File: src/rtl/mips_control_unit.sv
// Main + ALU decoder for the single-cycle MIPS datapath.
// Ports: clk, rst, Opcode, Funct in; control strobes, ALUControl, IllegalInstr out.
module mips_control_unit (
  input  logic       clk,
  input  logic       rst,
  input  logic [5:0] Opcode,
  input  logic [5:0] Funct,
  output logic [2:0] ALUControl,
  output logic       MemtoReg,
  output logic       MemtoWrite,
  output logic       Branch,
  output logic       AluSrc,
  output logic       RegDst,
  output logic       RegWrite,
  output logic       Jump,
  output logic       IllegalInstr
);

  logic [1:0] alu_op;
  logic       reg_write_main;
  logic       main_bad;
  logic       funct_bad;
  logic       illegal;

  always_comb begin
    reg_write_main = 1'b0;
    RegDst         = 1'b0;
    AluSrc         = 1'b0;
    Branch         = 1'b0;
    MemtoWrite     = 1'b0;
    MemtoReg       = 1'b0;
    Jump           = 1'b0;
    alu_op         = 2'b00;
    main_bad       = 1'b0;
    case (Opcode)
      6'b100011: begin
        reg_write_main = 1'b1;
        AluSrc         = 1'b1;
        MemtoReg       = 1'b1;
      end
      6'b101011: begin
        AluSrc     = 1'b1;
        MemtoWrite = 1'b1;
      end
      6'b000000: begin
        reg_write_main = 1'b1;
        RegDst         = 1'b1;
        alu_op         = 2'b10;
      end
      6'b000100: begin
        Branch = 1'b1;
        alu_op = 2'b01;
      end
      6'b001000: begin
        reg_write_main = 1'b1;
        AluSrc         = 1'b1;
      end
      6'b000010: Jump = 1'b1;
      // Unknown or X/Z opcodes fall here, so strobes stay 0.
      default: main_bad = 1'b1;
    endcase
  end

  always_comb begin
    ALUControl = 3'b010;
    funct_bad  = 1'b0;
    case (alu_op)
      2'b00: ALUControl = 3'b010;
      2'b01: ALUControl = 3'b100;
      2'b10: begin
        case (Funct)
          6'b100000: ALUControl = 3'b010;
          6'b100010: ALUControl = 3'b100;
          6'b101010: ALUControl = 3'b110;
          6'b011100: ALUControl = 3'b101;
          6'b100100: ALUControl = 3'b000;
          6'b100101: ALUControl = 3'b001;
          default: begin
            ALUControl = 3'b010;
            funct_bad  = 1'b1;
          end
        endcase
      end
      default: ALUControl = 3'b010;
    endcase
  end

  // A bad R-type funct must not commit a register write.
  assign RegWrite = reg_write_main & ~funct_bad;
  assign illegal  = main_bad | funct_bad;

  always_ff @(posedge clk or posedge rst) begin
    if (rst)
      IllegalInstr <= 1'b0;
    else if (illegal)
      IllegalInstr <= 1'b1;
  end

endmodule

File: config.mk
export PLATFORM = ihp-sg13g2
export DESIGN_NAME = mips_control_unit
export DESIGN_NICKNAME = d
export VERILOG_FILES = /design/src/rtl/mips_control_unit.sv
export SDC_FILE = /design/constraint.sdc
export NUM_CORES = 1
export LEC_CHECK = 0
export BUFFER_PORTS_ARGS = -buffer_cell sg13g2_buf_2
export CAP_MARGIN = 20
export CORE_AREA = 20 20 83 86
export DETAILED_ROUTE_END_ITERATION = 8
export DIE_AREA = 0 0 103 106
export MAX_ROUTING_LAYER = Metal4
export PLACE_DENSITY_LB_ADDON = 0.25
export SKIP_CTS_REPAIR_TIMING = 1
export SLEW_MARGIN = 40
export SYNTH_ARGS = -nofsm -noshare
export SYNTH_HDL_FRONTEND = slang
export SYNTH_SLANG_ARGS = --single-unit
File: constraint.sdc
create_clock -name clk -period 1.8 [get_ports clk]
set_clock_uncertainty 0.05 [all_clocks]
set_input_delay 0.36 -clock clk [delete_from_list [all_inputs] [get_ports clk]]
set_output_delay 0.36 -clock clk [all_outputs]
set_load 0.02 [all_outputs]
== Yosys cells after proc, flatten, opt, wreduce, memory -nomap -nowiden ==
Cells that the tools add are included.
Storage, ports and cells
  register bits: 1
  input port bits: 14
Operators by class
  equal/unequal tests: 13
  muxes and demuxes: 13
  bitwise logic cells: 3
  reduce and logical (&&, ||, !) cells: 5
Operator list (count)
  6-bit == test, second input constant: 7
  3-bit case mux with 5 select lines: 1
  6-bit OR reduction: 2
  1-bit 2-to-1 mux: 10
  6-bit by 2-bit == test with 1-bit output, second input constant: 1
  6-bit by 3-bit == test with 1-bit output, second input constant: 1
  6-bit by 4-bit == test with 1-bit output, second input constant: 1
  6-bit by 5-bit == test with 1-bit output, second input constant: 1
  6-bit logical NOT: 1
  3-bit case mux with 2 select lines: 1
  3-bit OR reduction: 2
  2-bit case mux with 2 select lines: 1
  2-bit by 1-bit == test with 1-bit output, second input constant: 1
  2-bit == test, second input constant: 1
  1-bit bitwise AND: 1
  1-bit inverter: 1
  1-bit bitwise OR: 1

== Longest topological paths before layout ==
Gate-level depths: netlist of the first run.
  word-level depth: 6
  depth in mapped cells: 5

== Worst setup path after synthesis of the first run ==
Ideal clock, no wire load.
  kind: input port to output port
  start point: input port Opcode[1]
  end point: output port RegWrite
  data arrival time: 910 ps
  path slack: 480 ps
  stages on the path: 4
  path through: nor2b_2 > nand3_1 > nor3_2 > nand2b_1
On the way
  longest elaborated chain between the ends: 6
  elaborated cells on any way between the ends: 11
  those cells by class: eq/ne (4); mux (3); bitwise (2); reduce/logical (2)
RTL lines
  start, declared: RTL line 6  | input logic [5:0] Opcode,
  6-bit by 3-bit == test with 1-bit output / 6-bit logical NOT (equally long branches): RTL line 35  | case (Opcode)
  2-bit case mux with 2 select lines: RTL line 35
  2-bit == test: RTL line 67  | case (alu_op)
  1-bit 2-to-1 mux: RTL line 67
  1-bit inverter: RTL line 89  | assign RegWrite = reg_write_main & ~funct_bad;
  1-bit bitwise AND (*): RTL line 89
  end, declared: RTL line 14  | output logic RegWrite,
Mark *: on every way between the ends. The rest lies on a longest branch, timed or not.

== Final worst setup path of the first run ==
  start point: input port Opcode[3]
  end point: output port ALUControl[0]
On the way
  longest elaborated chain between the ends: 4
  elaborated cells on any way between the ends: 6
  those cells by class: eq/ne (3); mux (2); reduce/logical (1)
RTL lines
  6-bit by 3-bit == test with 1-bit output / 6-bit logical NOT (equally long branches): RTL line 35
  2-bit case mux with 2 select lines (*): RTL line 35
  2-bit == test / 2-bit by 1-bit == test with 1-bit output (equally long branches): RTL line 67
  3-bit case mux with 2 select lines (*): RTL line 67
  end, declared: RTL line 8  | output logic [2:0] ALUControl,
Marked as above.

==> impl_results.md, run 1 <==
* YS warnings at 1
* Largest net degree at the start of global routing at 8
* Worst Tran Pin Value at 0.160 ns
* Final Hold Fails at 0
* Main area contributors after synthesis: dfrbpq_1 9.7%, o21ai_1 9.0%, nor2b_2 7.6%, a21oi_1 7.2%, and2_1 7.2%
* Grt total ovfl at 0
* Number of flip-flops in the largest register at 1
* Sequential-to-total area share from yosys stat at 9.71%
* Synthesized Nets at 63
* Fmax at 0.690 GHz
* Core area at 0.00377 mm2
* Multiplexer share of the synthesized area at 3.60%
* Min-delay worst type: flip-flop to flip-flop
* DR WL/cell at 22.4 um
* Setup TNS at 0 ns
* P_comb at 37.4 uW
* Worst Setup Start Kind: input port
* Dominant power group: combinational logic
* Hold wc startpoint: IllegalInstr
* Worst slack, placed at 0.343 ns
* Fin crit share at 80.5%
* Unrepaired setup endpoints after global routing: no
* VDD IR max at 0.234 mV
* IO Pins at 25
* Nets@finish at 89
* GP Congestion at 0.660
* Crit path kind: input port to output pin
* Max-fanout violation count at 0
* DRT Pass-1 Iters at 3
* CTS clk-pin slew, worst paths at 0 ns
* Switching share of power at 29.9%
* Remaining antenna violation count after routing at 0
* All-Layer GR Usage at 2.76%
* Layout Area Growth over Synthesis at 43.2%
* DRC at 0
* Ys flop type: dfrbpq_1
* Max-slew violations at 0
* CP Max Fanout at 6
* Final instance area at 722 um2
* Compound-Gate Fraction of Synth Area at 20.9%
* Power per Cell Area at 89.5 mW/mm2
* Starting Density at 13.4%
* Synthesized cell area at 504 um2
* Initial antenna violation count at 0
* Max-cap violations at 0
* LEAKAGE at 0.188 uW
* Skew-Pair Late Insertion Delay at 0 ns
* Tap cells at 0
* DR iter-0 viols at 16
* HPWL after DPL at 1470 um
* Final core occ at 19.1%
* Share of cells above drive strength 1 at 39.7%
* Number of global-route vias before repair at 432
* Combinational family with the most area after synthesis: simple AND/OR/NAND/NOR gates
* Top-count cell post-synth: o21ai_1
* Dpl cell area at 722 um2
* Pint at 45.1 uW
* Die height at 106 um
* CP endpoint kind: output pin
* Setup violations, final at 0
* Slew headroom at 93.6%
* Simple-gate portion of the synthesized area at 61.5%
* Largest Register: IllegalInstr
* Combinational Power Share at 57.9%
* Worst setup margin at 0.352 ns
* # fillers at 307
* Post-synthesis xor/xnor area fraction at 0%
* Leading area contributor after synthesis: dfrbpq_1
* PortBufs at 24
* Aggregate routed wire length at 1630 um
* Seq pwr share at 41.8%
* # diodes at 0
* P_sw at 19.4 uW
* Sequential cell power at 27.0 uW
* Avg Cell Area, Syn at 10.3 um2
* Post-Syn Instances at 49
* Min Clock Period, post-route at 1.45 ns
* Critical Path AT at 1.04 ns
* Via count at 388
* Die area at 0.0109 mm2
* First-pass GRT wire length at 2480 um
* Reg-to-Reg Start: IllegalInstr
* Status: finished clean
* Seq cells post-synth at 1
* Die X at 103 um
* Number of distinct library cells after synthesis at 19
* Leading registers by flop count: IllegalInstr: 1 flops
* Post-synth top area share at 9.71%
* CP Launch Point: Opcode[3]
* Vias per cell at 5.32
* Worst EP required at 1.39 ns
* Site row count at 16
## through the flow
step                      cells  power (uW)  hold WS, ns
after global placement       73        64.5        0.343
after detailed placement     73        64.5        0.339
after floorplan              49        44.5        0.376
final                        73        64.7        0.327
after CTS                    73        64.6        0.339
after global routing         73        68.0        0.358
## cell type report
cell class	instances	area (um2)	share of cell area [%]
Multi-Input combinational cell	44	434	60.1
Sequential cell	1	49.0	6.78
Timing Repair Buffer	24	218	30.2
Inverter	4	21.8	3.02
## cells in the final DEF (no fill, tap or decap)
| master | netlist | routed |
|---|---|---|
| a21o_1 | 1 | 1 |
| a21oi_1 | 4 | 4 |
| a22oi_1 | 1 | 1 |
| and2_1 | 4 | 4 |
| buf_2 | 0 | 24 |
| dfrbpq_1 | 1 | 1 |
| inv_1 | 4 | 4 |
| mux2_1 | 1 | 1 |
| nand2_1 | 4 | 4 |
| nand2b_1 | 4 | 4 |
| nand3_1 | 2 | 2 |
| nand3b_1 | 1 | 1 |
| nor2_1 | 4 | 4 |
| nor2b_1 | 3 | 3 |
| nor2b_2 | 3 | 3 |
| nor3_1 | 4 | 4 |
| nor3_2 | 1 | 1 |
| nor4_2 | 1 | 1 |
| o21ai_1 | 5 | 5 |
| or2_1 | 1 | 1 |
## power groups by stage
stage          registers [uW]  logic (uW)  clock network [uW]
3_3_place_gp             27.0        37.5                   0
2_1_floorplan            27.0        17.5                   0
5_1_grt                  27.0        41.0                   0
4_1_cts                  27.0        37.5                   0
3_5_place_dp             27.0        37.4                   0
## per-layer routing
metal	up-vias	GRT usage, %	wire length (um)
Metal2	173	3.86	741
Metal3	0	3.95	893
Metal1	215	-	-
Metal4	0	0	0
Metal5	-	-	0
## logic make-up (layout without fill, tap and decap cells)
family | count (synthesis) | after routing
multiplexers | 1 | 1
flip-flops | 1 | 1
AND/OR/NAND/NOR | 32 | 32
AO/OA/AOI/OAI | 11 | 11
buffers and inverters | 4 | 28
## final timing paths
| kind | slack [ns] | cells past startpoint | to |
|---|---|---|---|
| setup / recovery | 0.35 | 5 | ALUControl[0] |
| hold / removal | 0.33 | 3 | IllegalInstr |
| setup reg to reg | 1.23 | 3 | IllegalInstr |
| max in group asynchronous | 1.17 | 2 | IllegalInstr |
| hold reg to reg | 0.33 | 3 | IllegalInstr |
| min in group asynchronous | 0.51 | 2 | IllegalInstr |
## critical path, stage by stage
cell,delay [ns]
buf_2,0.09
nor4_2,0.19
nand2_1,0.14
nor3_1,0.13
buf_2,0.13
Note: power is estimated with default switching activity, not from simulation.
==> run 2: changes to the inputs <==
ABC_AREA = 1   (was not set)
clock period = 1.4 ns   (was 1.8 ns; I/O delays follow)
==> impl_results.md, run 2 <==
* P_sw at 20.9 uW
* Max-slew violations at 0
* Seq pwr share at 47.3%
* Layout Area Growth over Synthesis at 51.2%
* All-Layer GR Usage at 2.92%
* Top-count cell post-synth: inv_1
* Number of flip-flops in the largest register at 1
* Site row count at 16
* Vias per cell at 4.52
* Main area contributors after synthesis: inv_1 16%, nand2_1 14%, nor2_1 12%, nand3_1 12%, dfrbpq_1 10%
* Fin crit share at 94.4%
* VDD IR max at 0.259 mV
* Worst Tran Pin Value at 0.150 ns
* Synthesized cell area at 468 um2
* Leading area contributor after synthesis: inv_1
* DR iter-0 viols at 16
* Sequential cell power at 34.8 uW
* Worst Setup Start Kind: input port
* Die area at 0.0109 mm2
* Commonest cells after routing, fill and taps aside: 24 x buf_2, 14 x inv_1, 9 x nand2_1
* Share of cells above drive strength 1 at 34.1%
* Die height at 106 um
* Post-synth top area share at 16.3%
* Die X at 103 um
* Unrepaired setup endpoints after global routing: no
* Fmax at 0.757 GHz
* GP Congestion at 0.658
* Skew-Pair Late Insertion Delay at 0 ns
* YS warnings at 1
* IO Pins at 25
* Number of global-route vias before repair at 416
* Max-fanout violation count at 0
* Largest Register: IllegalInstr
* Reg2reg setup slack at 0.90 ns
* Worst EP required at 1.07 ns
* Min Clock Period, post-route at 1.32 ns
* Remaining antenna violation count after routing at 0
* Setup violations, final at 0
* # diodes at 0
* Status: finished clean
* Largest net degree at the start of global routing at 5
* Inst Count DP at 81
* Dpl cell area at 700 um2
* Leading registers by flop count: IllegalInstr: 1 flops
* CTS clk-pin slew, worst paths at 0 ns
* Switching share of power at 28.4%
* Nets@finish at 98
* DRC at 0
* Initial antenna violation count at 0
* Commonest non-fill, non-tap cell in the layout: buf_2
* Tap cells at 0
* Aggregate routed wire length at 1660 um
* First-pass GRT wire length at 2520 um
* LEAKAGE at 0.188 uW
* Min-delay worst type: flip-flop to flip-flop
* Post-Syn Instances at 55
* Starting Density at 12.4%
* Number of distinct library cells after synthesis at 11
* Max-cap violations at 0
* Final instance area at 708 um2
* Ys flop type: dfrbpq_1
* Sequential-to-total area share from yosys stat at 10.5%
* P_comb at 38.6 uW
* DR WL/cell at 20.2 um
* Combinational Power Share at 52.5%
* Final Hold Fails at 0
* Synthesized Nets at 69
* Tot Pwr at 73.5 uW
* Core area at 0.00377 mm2
* Avg Cell Area, Syn at 8.51 um2
* Post-synth top cells: 14 x inv_1, 9 x nand2_1, 8 x nor2_1
* Pint at 52.5 uW
* DRT Pass-1 Iters at 3
* Final cell count without fillers at 82
* Crit path kind: input port to output pin
* Seq cells post-synth at 1
* Dominant power group: combinational logic
* CP Max Fanout at 2
* Setup TNS at 0 ns
* HPWL after DPL at 1550 um
* PortBufs at 24
* Power per Cell Area at 104 mW/mm2
* Critical Path AT at 0.99 ns
* Grt total ovfl at 0
* Via count at 371
* Slew headroom at 94.0%
* CP endpoint kind: output pin
[run 2: layer usage]
layer / vias up / GRT usage, % / wire [um]
Metal1: 221 / - / -
Metal2: 150 / 4.69 / 824
Metal3: 0 / 3.75 / 830
Metal4: 0 / 0 / 0
Metal5: - / - / 0
[run 2: cells by family (layout without fill, tap and decap cells)]
group | Yosys count | in the layout | share of synthesized area [%]
DFF | 1 | 1 | 10.5
and+or+nand+nor | 36 | 36 | 65.5
buffers and inverters | 14 | 41 | 16.3
AOI/OAI and AO/OA | 4 | 4 | 7.75
[run 2: through the flow]
stage | worst slack (ns) | hold WS [ns] | utilization (%)
3_3_place_gp | 0.0774 | 0.310 | 18.6
5_1_grt | 0.0129 | 0.329 | 18.8
2_1_floorplan | 0.224 | 0.355 | -
4_1_cts | 0.0499 | 0.312 | 18.6
6_report | 0.0790 | 0.305 | 18.8
3_5_place_dp | 0.0593 | 0.310 | 18.6
[run 2: path summary, 6_finish.rpt]
path                              start            end  depth (start not counted)
setup / recovery              Opcode[4]  ALUControl[1]                          9
hold / removal             IllegalInstr   IllegalInstr                          3
setup reg to reg           IllegalInstr   IllegalInstr                          3
hold reg to reg            IllegalInstr   IllegalInstr                          3
max in group asynchronous           rst   IllegalInstr                          2
min in group asynchronous           rst   IllegalInstr                          2
[run 2: power groups by stage]
stage          Combinational, uW  Clock, uW  Sequential (uW)
3_5_place_dp                38.4          0             34.8
5_1_grt                     43.0          0             34.8
4_1_cts                     38.5          0             34.8
3_3_place_gp                37.9          0             34.8
2_1_floorplan               17.0          0             34.8
[run 2: layout make-up]
type / instances / area, um2
Sequential cell: 1 / 49.0
Timing Repair Buffer: 27 / 240
Multi-Input combinational cell: 40 / 343
Inverter: 14 / 76.2
Fill cell: 314 / 3070
[run 2: worst max-delay path, stage by stage]
cell,delay (ns)
buf_2,0.07
nor2_2,0.06
nand3_1,0.12
buf_1,0.10
nor2_1,0.07
inv_1,0.06
nor2_1,0.06
a21oi_1,0.07
buf_2,0.11
==> run 3: changes to the inputs <==
SETUP_SLACK_MARGIN = 0.5   (was not set)
==> impl_results.md, run 3 (synthesized netlist as in run 2, its figures left out) <==
* Largest Register: IllegalInstr
* DR iter-0 viols at 6
* VDD IR max at 0.446 mV
* Tap cells at 0
* Metal2 WL at 1010 um
* Hold endpoint: IllegalInstr
* Final Hold Fails at 0
* # diodes at 0
* Wire length on Metal3 at 799 um
* Combinational Power Share at 68.5%
* Setup TNS at 0 ns
* PortBufs at 24
* Reg-to-Reg Start: IllegalInstr
* Site row count at 16
* Min-delay worst type: flip-flop to flip-flop
* Commonest non-fill, non-tap cell in the layout: buf_2
* Reg2reg setup slack at 0.88 ns
* Unrepaired setup endpoints after global routing: yes
* Worst Setup Start Kind: input port
* Fmax at 0.769 GHz
* Die X at 103 um
* Min Clock Period, post-route at 1.30 ns
* Aggregate routed wire length at 1810 um
* Metal4 routed wirelength at 0 um
* Number of global-route vias before repair at 421
* HPWL after DPL at 1510 um
* P_comb at 76.1 uW
* P_sw at 28.8 uW
* DRT Pass-1 Iters at 2
* Hold wc startpoint: IllegalInstr
* Max-slew violations at 0
* Largest net degree at the start of global routing at 5
* Critical Path AT at 0.97 ns
* Max-cap violations at 0
* Skew-Pair Late Insertion Delay at 0 ns
* FF-to-FF End: IllegalInstr
* Share of cells above drive strength 1 at 64.4%
* First-pass GRT wire length at 2480 um
* DRC at 0
* Nets@finish at 106
* Sequential cell power at 34.8 uW
* Hold path depth at 3
* Vias per cell at 4.62
* Setup violations, final at 0
* Via count at 416
* Starting Density at 12.4%
* Status: finished clean
* Pint at 82.1 uW
* Remaining antenna violation count after routing at 0
* IO Pins at 25
* CP endpoint kind: output pin
* Die area at 0.0109 mm2
* Die height at 106 um
* Power per Cell Area at 97.1 mW/mm2
* CP Max Fanout at 3
* Seq pwr share at 31.3%
* Crit path kind: input port to output pin
* LEAKAGE at 0.172 uW
* CTS clk-pin slew, worst paths at 0 ns
* Layout Area Growth over Synthesis at 144%
* Slew headroom at 93.5%
* Worst EP required at 1.07 ns
* Commonest cells after routing, fill and taps aside: 14 x buf_2, 10 x buf_8, 9 x nor2_2
* Fin crit share at 92.9%
* Grt total ovfl at 0
* All-Layer GR Usage at 2.83%
* Final core occ at 30.3%
* Max-fanout violation count at 0
* Worst reg2reg path depth at 3
* Worst Tran Pin Value at 0.164 ns
* DR WL/cell at 20.1 um
* GP Congestion at 0.668
* Number of flip-flops in the largest register at 1
* Dominant power group: combinational logic
* Initial antenna violation count at 0
* Core area at 0.00377 mm2
* Leading registers by flop count: IllegalInstr: 1 flops
* Switching share of power at 25.9%
[run 3: cell types whose count changed in the layout (fill, tap and decap cells not counted), moves of 3 or more]
cell / previous run / this run
a21oi_1: 4 / 0
a21oi_2: 0 / 4
buf_1: 3 / 8
buf_16: 0 / 3
buf_2: 24 / 14
buf_8: 0 / 10
inv_1: 14 / 7
inv_2: 0 / 5
nand2_1: 9 / 2
nand2_2: 0 / 7
nor2_1: 8 / 3
nor2_2: 4 / 9
[run 3: layer usage]
layer,vias up,share of wire (%),track usage [%]
Metal3,0,44,3.39
Metal1,239,-,-
Metal4,0,0,0
Metal5,-,0,-
Metal2,177,56,4.87
[run 3: layout make-up]
class | count | area, um2
multi-input combinational | 40 | 426
inverter | 14 | 111
timing repair buffer | 35 | 557
sequential | 1 | 49.0
fill | 285 | 2630
[run 3: worst max-delay path, stage by stage]
cell     delay, ns
buf_16        0.06
nor2_2        0.06
nand3_1       0.17
buf_1         0.12
nor2_2        0.09
inv_2         0.04
a21oi_2       0.07
buf_8         0.09
[run 3: worst max path at each step]
stage                    from       end  slack, ns  depth (start not counted)
finish              Opcode[0]  RegWrite        0.1                          8
global route        Opcode[0]  RegWrite       0.05                          8
CTS                 Opcode[4]  RegWrite       0.08                          8
detailed placement  Opcode[4]  RegWrite       0.08                          8
global placement    Opcode[2]  RegWrite       0.09                          9
floorplan           Opcode[4]  RegWrite       0.25                          6
[run 3: power by group through the flow]
stage               clock network, uW  registers, uW  logic (uW)
floorplan                           0           34.8        17.9
global placement                    0           34.8        39.2
detailed placement                  0           34.8        39.3
CTS                                 0           34.8        39.4
global route                        0           34.8        81.4
[run 3: stage by stage]
step | hold WS (ns) | setup WS, ns | cell area [um2] | cells | power, uW
detailed placement | 0.315 | 0.0834 | 722 | 80 | 74.1
finish | 0.309 | 0.100 | 1140 | 90 | 111
global placement | 0.307 | 0.0925 | 722 | 80 | 74.0
floorplan | 0.355 | 0.249 | 497 | 55 | 52.7
CTS | 0.315 | 0.0793 | 722 | 80 | 74.2
global route | 0.332 | 0.0491 | 1140 | 90 | 116
